<file path="config.mk">
export PLATFORM = ihp-sg13g2
export DESIGN_NAME = video_pattern_gen
export DESIGN_NICKNAME = d
export VERILOG_FILES = /design/src/rtl/video_pattern_gen.sv
export SDC_FILE = /design/constraint.sdc
export NUM_CORES = 1
export LEC_CHECK = 0
export ABC_AREA = 1
export BUFFER_PORTS_ARGS = -buffer_cell sg13g2_buf_2
export CORE_MARGIN = 20
export CORE_UTILIZATION = 47
export DETAILED_ROUTE_END_ITERATION = 7
export MAX_ROUTING_LAYER = Metal4
export PLACE_DENSITY = 0.69
export SYNTH_ARGS = -nofsm -noshare
export SYNTH_HDL_FRONTEND = slang
export SYNTH_SLANG_ARGS = --single-unit
</file>
<file path="constraint.sdc">
create_clock -name clk -period 1.9 [get_ports clk]
set_input_delay 0.095 -clock clk [delete_from_list [all_inputs] [get_ports clk]]
set_output_delay 0.095 -clock clk [all_outputs]
set_load 0.02 [all_outputs]
</file>
<file path="src/rtl/video_pattern_gen.sv">
// Video timing generator with run-time selectable test patterns and frame counting.
// Outputs are registered one clock after the hc/vc counters.
module video_pattern_gen #(
  parameter int   H_ACTIVE = 640,
  parameter int   H_FP     = 16,
  parameter int   H_SYNC   = 96,
  parameter int   H_BP     = 48,
  parameter int   V_ACTIVE = 480,
  parameter int   V_FP     = 10,
  parameter int   V_SYNC   = 2,
  parameter int   V_BP     = 33,
  parameter int   DATA_W   = 8,
  parameter int   CHANNELS = 1,
  parameter int   CK_LOG2  = 3,
  parameter logic HS_POL   = 1'b1,
  parameter logic VS_POL   = 1'b1,
  localparam int  H_TOTAL  = H_ACTIVE + H_FP + H_SYNC + H_BP,
  localparam int  V_TOTAL  = V_ACTIVE + V_FP + V_SYNC + V_BP,
  localparam int  HW       = $clog2(H_TOTAL),
  localparam int  VW       = $clog2(V_TOTAL)
) (
  input  logic                         clk,
  input  logic                         rst,
  input  logic                         en,
  input  logic [2:0]                   mode,
  output logic                         hs,
  output logic                         vs,
  output logic                         de,
  output logic [HW-1:0]                x,
  output logic [VW-1:0]                y,
  output logic [CHANNELS*DATA_W-1:0]   data,
  output logic                         frame_start,
  output logic [15:0]                  frame_cnt,
  output logic                         state_dbg
);

  localparam logic [15:0] LFSR_SEED = 16'hACE1;
  localparam logic [15:0] LFSR_TAPS = 16'hB400;
  localparam int          CH_STEP   = (DATA_W >= 2) ? (1 << (DATA_W - 2)) : 0;

  typedef enum logic {IDLE, RUN} state_t;

  state_t                       state;
  logic [HW-1:0]                hc;
  logic [VW-1:0]                vc;
  logic [2:0]                   mode_r;
  logic [15:0]                  lfsr;

  logic [31:0]                  hcw;
  logic [31:0]                  vcw;
  logic                         at_origin;
  logic                         last_h;
  logic                         last_v;
  logic                         active;
  logic                         hs_n;
  logic                         vs_n;
  logic [2:0]                   mode_eff;
  logic [15:0]                  lfsr_cur;
  logic [15:0]                  lfsr_nxt;
  logic [DATA_W-1:0]            p;
  logic [CHANNELS*DATA_W-1:0]   pix;

  assign state_dbg = (state == RUN);

  always_comb begin
    hcw       = 32'(hc);
    vcw       = 32'(vc);
    at_origin = (hc == '0) && (vc == '0);
    last_h    = (hcw == 32'(H_TOTAL - 1));
    last_v    = (vcw == 32'(V_TOTAL - 1));
    active    = (hcw < 32'(H_ACTIVE)) && (vcw < 32'(V_ACTIVE));
    hs_n      = ((hcw >= 32'(H_ACTIVE + H_FP)) && (hcw < 32'(H_ACTIVE + H_FP + H_SYNC)))
                ? HS_POL : ~HS_POL;
    vs_n      = ((vcw >= 32'(V_ACTIVE + V_FP)) && (vcw < 32'(V_ACTIVE + V_FP + V_SYNC)))
                ? VS_POL : ~VS_POL;
    // The pixel at (0,0) already belongs to the new frame, so it sees the live mode
    // input and a freshly seeded LFSR rather than the registered copies.
    mode_eff  = at_origin ? mode : mode_r;
    lfsr_cur  = at_origin ? LFSR_SEED : lfsr;
    lfsr_nxt  = {1'b0, lfsr_cur[15:1]} ^ (lfsr_cur[0] ? LFSR_TAPS : 16'h0000);

    p = '0;
    case (mode_eff)
      3'd0: p = DATA_W'(hcw);
      3'd1: p = DATA_W'(vcw);
      3'd2: p = (hcw[CK_LOG2] ^ vcw[CK_LOG2]) ? {DATA_W{1'b1}} : '0;
      3'd3: p = DATA_W'(hcw + vcw);
      3'd4: p = DATA_W'(hcw + {16'h0000, frame_cnt});
      3'd5: p = lfsr_cur[DATA_W-1:0];
      3'd6: p[DATA_W-1] = 1'b1;
      default: p = '0;
    endcase

    pix = '0;
    for (int c = 0; c < CHANNELS; c++) begin
      pix[c*DATA_W +: DATA_W] = p + DATA_W'(c * CH_STEP);
    end
  end

  always_ff @(posedge clk) begin
    if (rst) begin
      state       <= IDLE;
      hc          <= '0;
      vc          <= '0;
      mode_r      <= '0;
      lfsr        <= LFSR_SEED;
      hs          <= ~HS_POL;
      vs          <= ~VS_POL;
      de          <= 1'b0;
      x           <= '0;
      y           <= '0;
      data        <= '0;
      frame_start <= 1'b0;
      frame_cnt   <= 16'h0000;
    end else begin
      case (state)
        IDLE: begin
          hc          <= '0;
          vc          <= '0;
          hs          <= ~HS_POL;
          vs          <= ~VS_POL;
          de          <= 1'b0;
          x           <= '0;
          y           <= '0;
          data        <= '0;
          frame_start <= 1'b0;
          if (en) state <= RUN;
        end
        RUN: begin
          x           <= hc;
          y           <= vc;
          hs          <= hs_n;
          vs          <= vs_n;
          de          <= active;
          data        <= active ? pix : '0;
          frame_start <= at_origin;
          mode_r      <= mode_eff;
          if (active) lfsr <= lfsr_nxt;
          // en is only consulted on the last clock of a frame, so frames never truncate.
          if (last_h) begin
            hc <= '0;
            if (last_v) begin
              vc        <= '0;
              frame_cnt <= frame_cnt + 16'd1;
              if (!en) state <= IDLE;
            end else begin
              vc <= vc + 1'b1;
            end
          end else begin
            hc <= hc + 1'b1;
          end
        end
      endcase
    end
  end

endmodule

</file>
==> results of run 1 <==
worst max path at each step:
stage,end,startpoint,slack [ns]
finish,frame_cnt[15],hc[0],0.17
global route,frame_cnt[15],hc[0],-0.001
CTS,data[6],vc[7],0.04
detailed placement,data[5],vc[3],-0.008
global placement,data[5],vc[7],0.06
floorplan,data[6],vc[6],0.31
registers in the layout (all words and copies together), names as in the netlist:
| signal | cells |
|---|---|
| mode_r | 3 |
| vc | 10 |
| vs | 1 |
| y | 10 |
| x | 10 |
| frame_cnt | 16 |
| data | 8 |
| hc | 10 |
| lfsr | 16 |
| state_dbg | 1 |
| hs | 1 |
| frame_start | 1 |
| de | 1 |
worst reg2reg max path, stage by stage (launching register included):
cell      delay [ns]
dfrbpq_1        0.19
buf_2           0.13
nand2_2         0.08
nor3_2          0.14
nand4_1         0.18
nor2_2          0.11
nand2_2         0.09
inv_1           0.07
nand3_1         0.12
nor2b_2         0.09
nand2_2         0.06
nor2b_2         0.06
nand2_2         0.06
nor2b_2         0.07
nor2_1          0.06
nor3_2          0.08
metal layers:
| metal | vias to the layer above | track usage |
|---|---|---|
| Metal5 | - | - |
| Metal4 | 0 | 0 |
| Metal3 | 104 | 0.1137 |
| Metal2 | 1741 | 0.1785 |
| Metal1 | 2157 | - |
cells by family (layout without fill, tap and decap cells):
| kind of cell | count (synthesis) | after routing | synth area share |
|---|---|---|---|
| other cells | 1 | 88 | 0.0008489 |
| compound gates | 71 | 71 | 0.08060 |
| xor+xnor | 19 | 19 | 0.03226 |
| flops | 88 | 88 | 0.5043 |
| simple gates | 287 | 287 | 0.2846 |
| buf+inv | 97 | 200 | 0.09742 |
layout by cell type (no fill, tap or decap), types with 7 or more instances in the layout:
cell type,count
nand2_1,81
nand2_2,13
nor2b_2,7
inv_1,62
o21ai_1,29
buf_1,45
tiehi,88
nand3_1,18
a21oi_1,26
nand2b_1,8
buf_8,17
xor2_1,13
inv_2,11
nor2_1,89
nor2_2,9
buf_2,57
nor3_1,36
dfrbpq_1,86
a22oi_1,11
metrics by stage:
stage                 util  worst slack (ns)
floorplan                -            0.3062
global placement    0.5545           0.05699
detailed placement  0.5545         -0.007927
CTS                 0.5815           0.04387
global route        0.5870         -0.001080
finish              0.5870            0.1745
power by group through the flow:
stage / Sequential [mW] / Combinational (mW) / Clock [mW]
floorplan: 2.57 / 0.137 / 0
global placement: 2.57 / 0.176 / 0
detailed placement: 2.57 / 0.178 / 0
CTS: 2.54 / 0.180 / 1.16
global route: 2.54 / 0.216 / 1.23
finish: 2.54 / 0.192 / 1.13
what timing repair did:
item | 4_1_cts | 5_1_grt
endpoints found under the hold margin | 1 | 0
setup buffers | 2 | 7
hold buffers | 1 | 0
setup endpoints to repair | 1 | 11
gates resized for setup | 0 | 8
pin swaps | 1 | 9
final cells by class:
cell class | count | area [µm²]
Clock buffer | 17 | 391.9
Sequential cell | 88 | 4315
Fill cell | 982 | 7134
Timing Repair Buffer | 105 | 898.1
Multi-Input combinational cell | 377 | 3409
Inverter | 70 | 442.7
Clock inverter | 8 | 43.55
Tie cell | 88 | 638.7
==> results.cfg, run 1 <==
[yosys]
synth.most_common_cell = nor2_1
synth.yosys.seq_area_share = 0.5043
ys_ff_latch = 88
ys_top_cells_by_count = nor2_1, dfrbpq_1, nand2_1
syn-cell-area_mm2 = 0.008549
yosysUniqueCellTypes = 35
avgSynthCellArea_um2 = 15.19
synth_top_area_frac = 0.5043
synth-main-ff-cell = dfrbpq_1
yosys_warnings = 1
synth_area_leaders = dfrbpq_1, nor2_1, nand2_1, nor3_1, inv_1
netlist_instances = 563
synth_area_leader_cell = dfrbpq_1

[cts]
cts_sinks = 88
cts.htree.levels = 4
clkLatencyLatePin_ns = 0.34
cts.clk_slew.worst_paths_ns = 0.03
cts_buffers = 17
cts_tree = built
cts_buffer_depth = 2
cts_root_buf = buf_4

[critical_path]
critPathKind = reg2reg
r2r_start = hc[0]
crit_buf_inv = 2
start_kind = flop
path_cells = buf_2, nand2_2, nor3_2, nand4_1, nor2_2, nand2_2, inv_1, nand3_1, nor2b_2, nand2_2, nor2b_2, nand2_2, nor2b_2, nor2_1, nor3_2
critPathTopFamily = simple AND/OR/NAND/NOR gates
arrival_ns = 1.94
cp_max_fo = 6
crit_required_ns = 2.11
worst-path-stages = 15
cpMaxStageDelayCell = dfrbpq_1
r2r_cells = 15
setup.worst_path.end_class = flop
reg2reg_slack_ns = 0.17
reg2reg_to = frame_cnt[15]
crit_top_cell = nand2_2
critPathMaxStageDelay_ns = 0.19

[grt]
antenna_found_initial = 0
grt_usage = 0.09891
overflow = 0
grt_pass1_wl_um = 25220
grt_max_degree = 17
grt_pass1_vias = 4070

[floorplanning]
initial_core_util = 0.4950
die_x_um = 174.9
dieArea_mm2 = 0.03058
placementRows = 34
tap_cells = 0
die_y_um = 174.9
ioPinCount = 55
core-area_mm2 = 0.01727

[cells_and_area]
nNetsFinal = 753
area_growth_pct = 18.59
final_cells = 753
final_layout_size_suffix_gt1_frac = 0.1753
antennaDiodeCount = 0
design_area_mm2 = 0.01014

[pwr]
p_leak_nw = 483.5
pwr-share-clk = 0.292
swShare = 0.1609
internal_power_mw = 3.237
p_switching_mw = 0.6207
fin_total_pwr_mw = 3.858
pwr-share-comb = 0.050
irDropWorstVdd_mv = 3.608
power.density_mw_per_mm2 = 380.6
seq_power_share = 0.659

[place]
placed_cell_area_mm2 = 0.009578
dp_cells = 718
gp_congestion = 0.6226
hpwl_um = 12830
port_buffers = 54

[drt]
vias = 4002
drt-initial-drc-count = 219
dr_wl_metal4_um = 740
drc = 0
wl_per_cell_um = 21.17
drt_pass1_iterations = 4
routed.top_layer = Metal4
wl_metal3_um = 7065
viasPerCell = 5.315
wl_metal2_um = 8138
drtAntennaViolNets = 0
routed_wl_um = 15940

[timing]
worst_pin_slew_ns = 0.2953
finalCritPeriodShare = 0.9081
fin_tns_setup_ns = 0
skew_ns = 0.004418
drv_fanout = 1
hold_viol = 0
clock.fmax_ghz = 0.5796
timing.hold.ws_ns = 0.06740
final-max-slew-violation-count = 0
slew_headroom = 0.8822
setup_viol = 0
period_minus_slack_ns = 1.725

[min_path]
min_from = mode[2]
hold_depth = 5
hold_class = in2reg
hold_end = mode_r[2]

[run_status]
status = finished, violations left
violations = fanout limit

[flow_run]
max-cap-violations = 0
Power figures use the tool's default switching activity.
==> inputs of run 2 (changes only) <==
ABC_AREA = not set   (was 1)
CORE_MARGIN = not set   (was 20)
PLACE_DENSITY = 0.68   (was 0.69)
==> run 2 against run 1 <==
The flow still finishes with violations (fanout limit); clock skew rose by 0.0054 ns; register-to-register slack barely moved; sequential power barely moved; final area rose by 3.2%; final cell count fell by 2.9%; fmax fell by 0.66%; combinational power rose by 6%; via count rose by 3.1%; worst setup slack got worse by 0.012 ns; critical endpoint unchanged.
==> results.cfg, run 2 <==
[yosys]
synth_top_area_frac = 0.4857
synth.most_common_cell = dfrbpq_1
ys_ff_latch = 88
yosysUniqueCellTypes = 31
synth.yosys.seq_area_share = 0.4857
avgSynthCellArea_um2 = 15.85
netlist_instances = 560
synth_area_leader_cell = dfrbpq_1
syn-cell-area_mm2 = 0.008876
ys_top_cells_by_count = dfrbpq_1, nor2_1, nand2_1
synth_area_leaders = dfrbpq_1, nor2_1, xnor2_1, nand2_1, buf_1
yosys_warnings = 1
synth-main-ff-cell = dfrbpq_1

[timing]
final-max-slew-violation-count = 0
setup_viol = 0
finalCritPeriodShare = 0.9142
clock.fmax_ghz = 0.5757
skew_ns = 0.009788
rsz0062_at_grt = false
slew_headroom = 0.8693
worst_pin_slew_ns = 0.3276
hold_viol = 0
fin_tns_setup_ns = 0
drv_fanout = 1
period_minus_slack_ns = 1.737

[pwr]
fin_total_pwr_mw = 3.884
power.density_mw_per_mm2 = 371.2
p_leak_nw = 521.6
irDropWorstVdd_mv = 6.774

[flow_run]
max-cap-violations = 0

[drt]
wl_per_cell_um = 23.31
drtAntennaViolNets = 0
drt-initial-drc-count = 192
drc = 0
viasPerCell = 5.644
drt_pass1_iterations = 4
vias = 4126
routed_wl_um = 17040

[cells_and_area]
final_common_cell = tiehi
largestRegisters = frame_cnt x16, lfsr x16
antennaDiodeCount = 0
final_layout_size_suffix_gt1_frac = 0.1053
nNetsFinal = 731
area_growth_pct = 17.87
layout_common_cells = tiehi, dfrbpq_1, nor2_1

[floorplanning]
die_x_um = 172.4
dieArea_mm2 = 0.02973
initial_core_util = 0.4904
ioPinCount = 55
tap_cells = 0
die_y_um = 172.4
core-area_mm2 = 0.01810
placementRows = 35

[critical_path]
start_kind = flop
critPathKind = reg2reg
cpMaxStageDelayCell = dfrbpq_1
r2r_start = frame_cnt[1]
setup.worst_path.start = frame_cnt[1]
path_cells = and4_1, nand4_1, nor4_2, and3_2, and4_1, nand4_1, xor2_1, nor2_2
crit_required_ns = 2.12
setup.worst_path.end_class = flop
cp_max_fo = 7
arrival_ns = 1.96
critPathMaxStageDelay_ns = 0.25

[place]
port_buffers = 54
gp_congestion = 0.6210
hpwl_um = 13370

[grt]
antenna_found_initial = 0
grt_usage = 0.1110
grt_pass1_vias = 4188
grt_pass1_wl_um = 27160
grt_max_degree = 17
overflow = 0

[cts]
cts_sinks = 88
cts.clk_slew.worst_paths_ns = 0.04
cts_buffer_depth = 2
cts_buffers = 17
cts_tree = built
clkLatencyLatePin_ns = 0.34
cts_root_buf = buf_4
cts.htree.levels = 4

[min_path]
hold_class = in2reg
min_from = mode[2]

[run_status]
violations = fanout limit
status = finished, violations left
## run 2: cell families after synthesis
logic type / after synthesis / synth area share
AND/OR/NAND/NOR: 247 / 0.2398
flip-flops: 88 / 0.4857
AO/OA/AOI/OAI: 81 / 0.09360
buffers and inverters: 72 / 0.05908
XOR/XNOR: 59 / 0.09649
multiplexers: 12 / 0.02453
other: 1 / 0.0008177
## run 2: where the power goes
part	total (mW)	switching (mW)	internal (mW)
Sequential	2.54	0.0170	2.53
Clock	1.14	0.488	0.648
Combinational	0.204	0.134	0.0700
## run 2: path summary, 6_finish.rpt
path                            cells after the start  slack [ns]             to
worst max register to register                      8        0.16  frame_cnt[15]
worst max-delay path                                8        0.16  frame_cnt[15]
worst min register to register                      2        0.30        lfsr[7]
worst min-delay path                                3        0.08      mode_r[2]
## run 2: final cells by class
type	count	area, µm²
fill	1003	7637
timing repair buffer	113	936.2
clock buffer	17	391.9
tie	88	638.7
inverter	18	97.98
clock inverter	8	43.55
sequential	88	4313
multi-input combinational	399	4041
## run 2: what timing repair did
item | 4_1_cts | 5_1_grt
gates resized for setup | 0 | 3
setup endpoints to repair | 0 | 2
setup buffers | 0 | 4
endpoints found under the hold margin | 2 | 0
hold buffers | 2 | 0
## run 2: critical path: cells and delay by family (launching register included)
family,cells,cell delay [ns]
and+or+nand+nor,7,1.23
xor gates and xnor gates,1,0.13
DFF,1,0.25
## run 2: through the flow
stage	instances	area, µm²	utilization	hold slack, ns	setup slack (ns)
final	731	10460	0.5780	0.08208	0.1630
after floorplan	647	9507	-	0.1977	0.08843
after detailed placement	700	9956	0.5501	0.2876	0.1332
after global routing	731	10460	0.5780	0.06037	0.01984
after global placement	700	9956	0.5501	0.2781	0.1863
after CTS	727	10420	0.5759	0.07146	0.1108
## run 2: routing by layer
| metal | wire [µm] | track usage | part of all wire | vias up |
|---|---|---|---|---|
| Metal4 | 755 | 0.001376 | 0.044 | 0 |
| Metal1 | - | - | - | 2173 |
| Metal5 | 0 | - | 0 | - |
| Metal3 | 7848 | 0.1316 | 0.46 | 106 |
| Metal2 | 8433 | 0.1941 | 0.49 | 1847 |
==> inputs of run 3 (changes only) <==
ABC_AREA = 1   (was not set)
PLACE_DENSITY = 0.69   (was 0.68)
==> run 3 against run 2 <==
The run still ends with fanout limit unresolved; final area shrank 2.2%; largest cell class unchanged; combinational power is essentially flat; sequential cell count is the same; die area shrank 2.9%; final cell count grew 4.7%; sequential share of layout area grew 0.96 points; core utilization shrank 0.28 points; hold slack lost 0.015 ns.
==> results.cfg, run 3 (same netlist as run 1, synthesis figures left out) <==
[cts]
cts_buffers = 17
cts_tree = built
cts_root_buf = buf_4
cts_sinks = 88
clkLatencyLatePin_ns = 0.34
cts_buffer_depth = 2
cts.htree.levels = 4
cts.clk_slew.worst_paths_ns = 0.04

[timing]
period_minus_slack_ns = 1.756
clock.fmax_ghz = 0.5695
final-max-slew-violation-count = 0
worst_pin_slew_ns = 0.3487
drv_fanout = 1
slew_headroom = 0.8609
setup_viol = 0
hold_viol = 0
worst_slack_ns = 0.1440
fin_tns_setup_ns = 0
finalCritPeriodShare = 0.9242
skew_ns = 0.01077

[critical_path]
arrival_ns = 1.98
crit_required_ns = 2.12
setup.worst_path.end_class = flop
critPathKind = reg2reg
crit_top_cell = nor2_2
crit_buf_inv = 3
path_cells = inv_1, nand2_1, nor4_2, nand3_1, buf_4, o21ai_1, inv_2, nor2_2, nand2_2, a21oi_1, o21ai_1, nand2_1, nor2_2, nor2_2
critPathTopFamily = simple AND/OR/NAND/NOR gates
critPathMaxStageDelay_ns = 0.25
cp_max_fo = 8
start_kind = flop
cpMaxStageDelayCell = o21ai_1

[drt]
drt_pass1_iterations = 4
drc = 0
drtAntennaViolNets = 0
drt-initial-drc-count = 287
viasPerCell = 5.276
vias = 4036
wl_per_cell_um = 20.55
routed_wl_um = 15720

[grt]
grt_pass1_wl_um = 25500
antenna_found_initial = 0
grt_pass1_vias = 4166
overflow = 0
grt_max_degree = 17
grt_usage = 0.1066

[pwr]
p_leak_nw = 512.1
power.density_mw_per_mm2 = 377.6
irDropWorstVdd_mv = 4.915

[run_status]
violations = fanout limit
status = finished, violations left

[cells_and_area]
largestRegisters = frame_cnt x16, lfsr x16
design_area_mm2 = 0.01023
final_layout_size_suffix_gt1_frac = 0.1712
layout_common_cells = nor2_1, tiehi, dfrbpq_1
nNetsFinal = 765
antennaDiodeCount = 0
final_common_cell = nor2_1
area_growth_pct = 19.63

[floorplanning]
placementRows = 35
core-area_mm2 = 0.01778
tap_cells = 0
initial_core_util = 0.4808
die_x_um = 169.9
dieArea_mm2 = 0.02886
die_y_um = 169.9
ioPinCount = 55

[min_path]
hold_class = in2reg

[place]
port_buffers = 54
placed_cell_area_mm2 = 0.009647
hpwl_um = 12650
gp_congestion = 0.6102
dpl_worst_slack_ns = 0.08884

[flow_run]
max-cap-violations = 0
-- run 3: routing by layer --
metal / wire length [µm] / share of wire / global-route usage
Metal2: 7977 / 0.51 / 0.1884
Metal3: 6902 / 0.44 / 0.1232
Metal4: 843 / 0.054 / 0.003322
Metal5: 0 / 0 / -
-- run 3: what timing repair did --
action / CTS / global route
endpoints found under the hold margin: 2 / 0
resized for setup: 0 / 7
setup buffers: 0 / 10
hold buffers: 3 / 0
setup endpoints to repair: 0 / 13
-- run 3: worst min-delay path: cells and delay by family --
kind | cells | cell delay, ns
buffers and inverters | 2 | 0.10
AND/OR/NAND/NOR | 1 | 0.05
AO/OA/AOI/OAI | 2 | 0.13
-- run 3: area by class of cell --
type	count	area (µm²)
flip-flops and latches	88	4315
clock buffers	17	391.9
inverters	70	442.7
multi-input cells	377	3409
fillers	1023	7553
repair buffers	117	987.0
clock inverters	8	43.55
tie cells	88	638.7
-- run 3: report_power, final --
| group | internal [mW] | switching [mW] |
|---|---|---|
| Clock | 0.647 | 0.468 |
| Combinational | 0.0688 | 0.136 |
| Sequential | 2.53 | 0.0115 |
-- run 3: stage by stage --
step / power, mW / std cells / util / hold slack, ns
floorplan: 2.704 / 650 / - / 0.2218
detailed placement: 2.755 / 727 / 0.5426 / 0.2875
finish: 3.862 / 765 / 0.5752 / 0.06753
global route: 3.996 / 765 / 0.5752 / 0.05097
CTS: 3.881 / 755 / 0.5698 / 0.04986
global placement: 2.751 / 727 / 0.5426 / 0.2823
-- run 3: worst paths after layout --
| path | to | cells after the start | startpoint | slack (ns) |
|---|---|---|---|---|
| worst max-delay path | data[6] | 14 | vc[3] | 0.14 |
| worst min-delay path | mode_r[2] | 5 | mode[2] | 0.07 |
| worst max register to register | data[6] | 14 | vc[3] | 0.14 |
| worst min register to register | lfsr[9] | 2 | lfsr[10] | 0.30 |
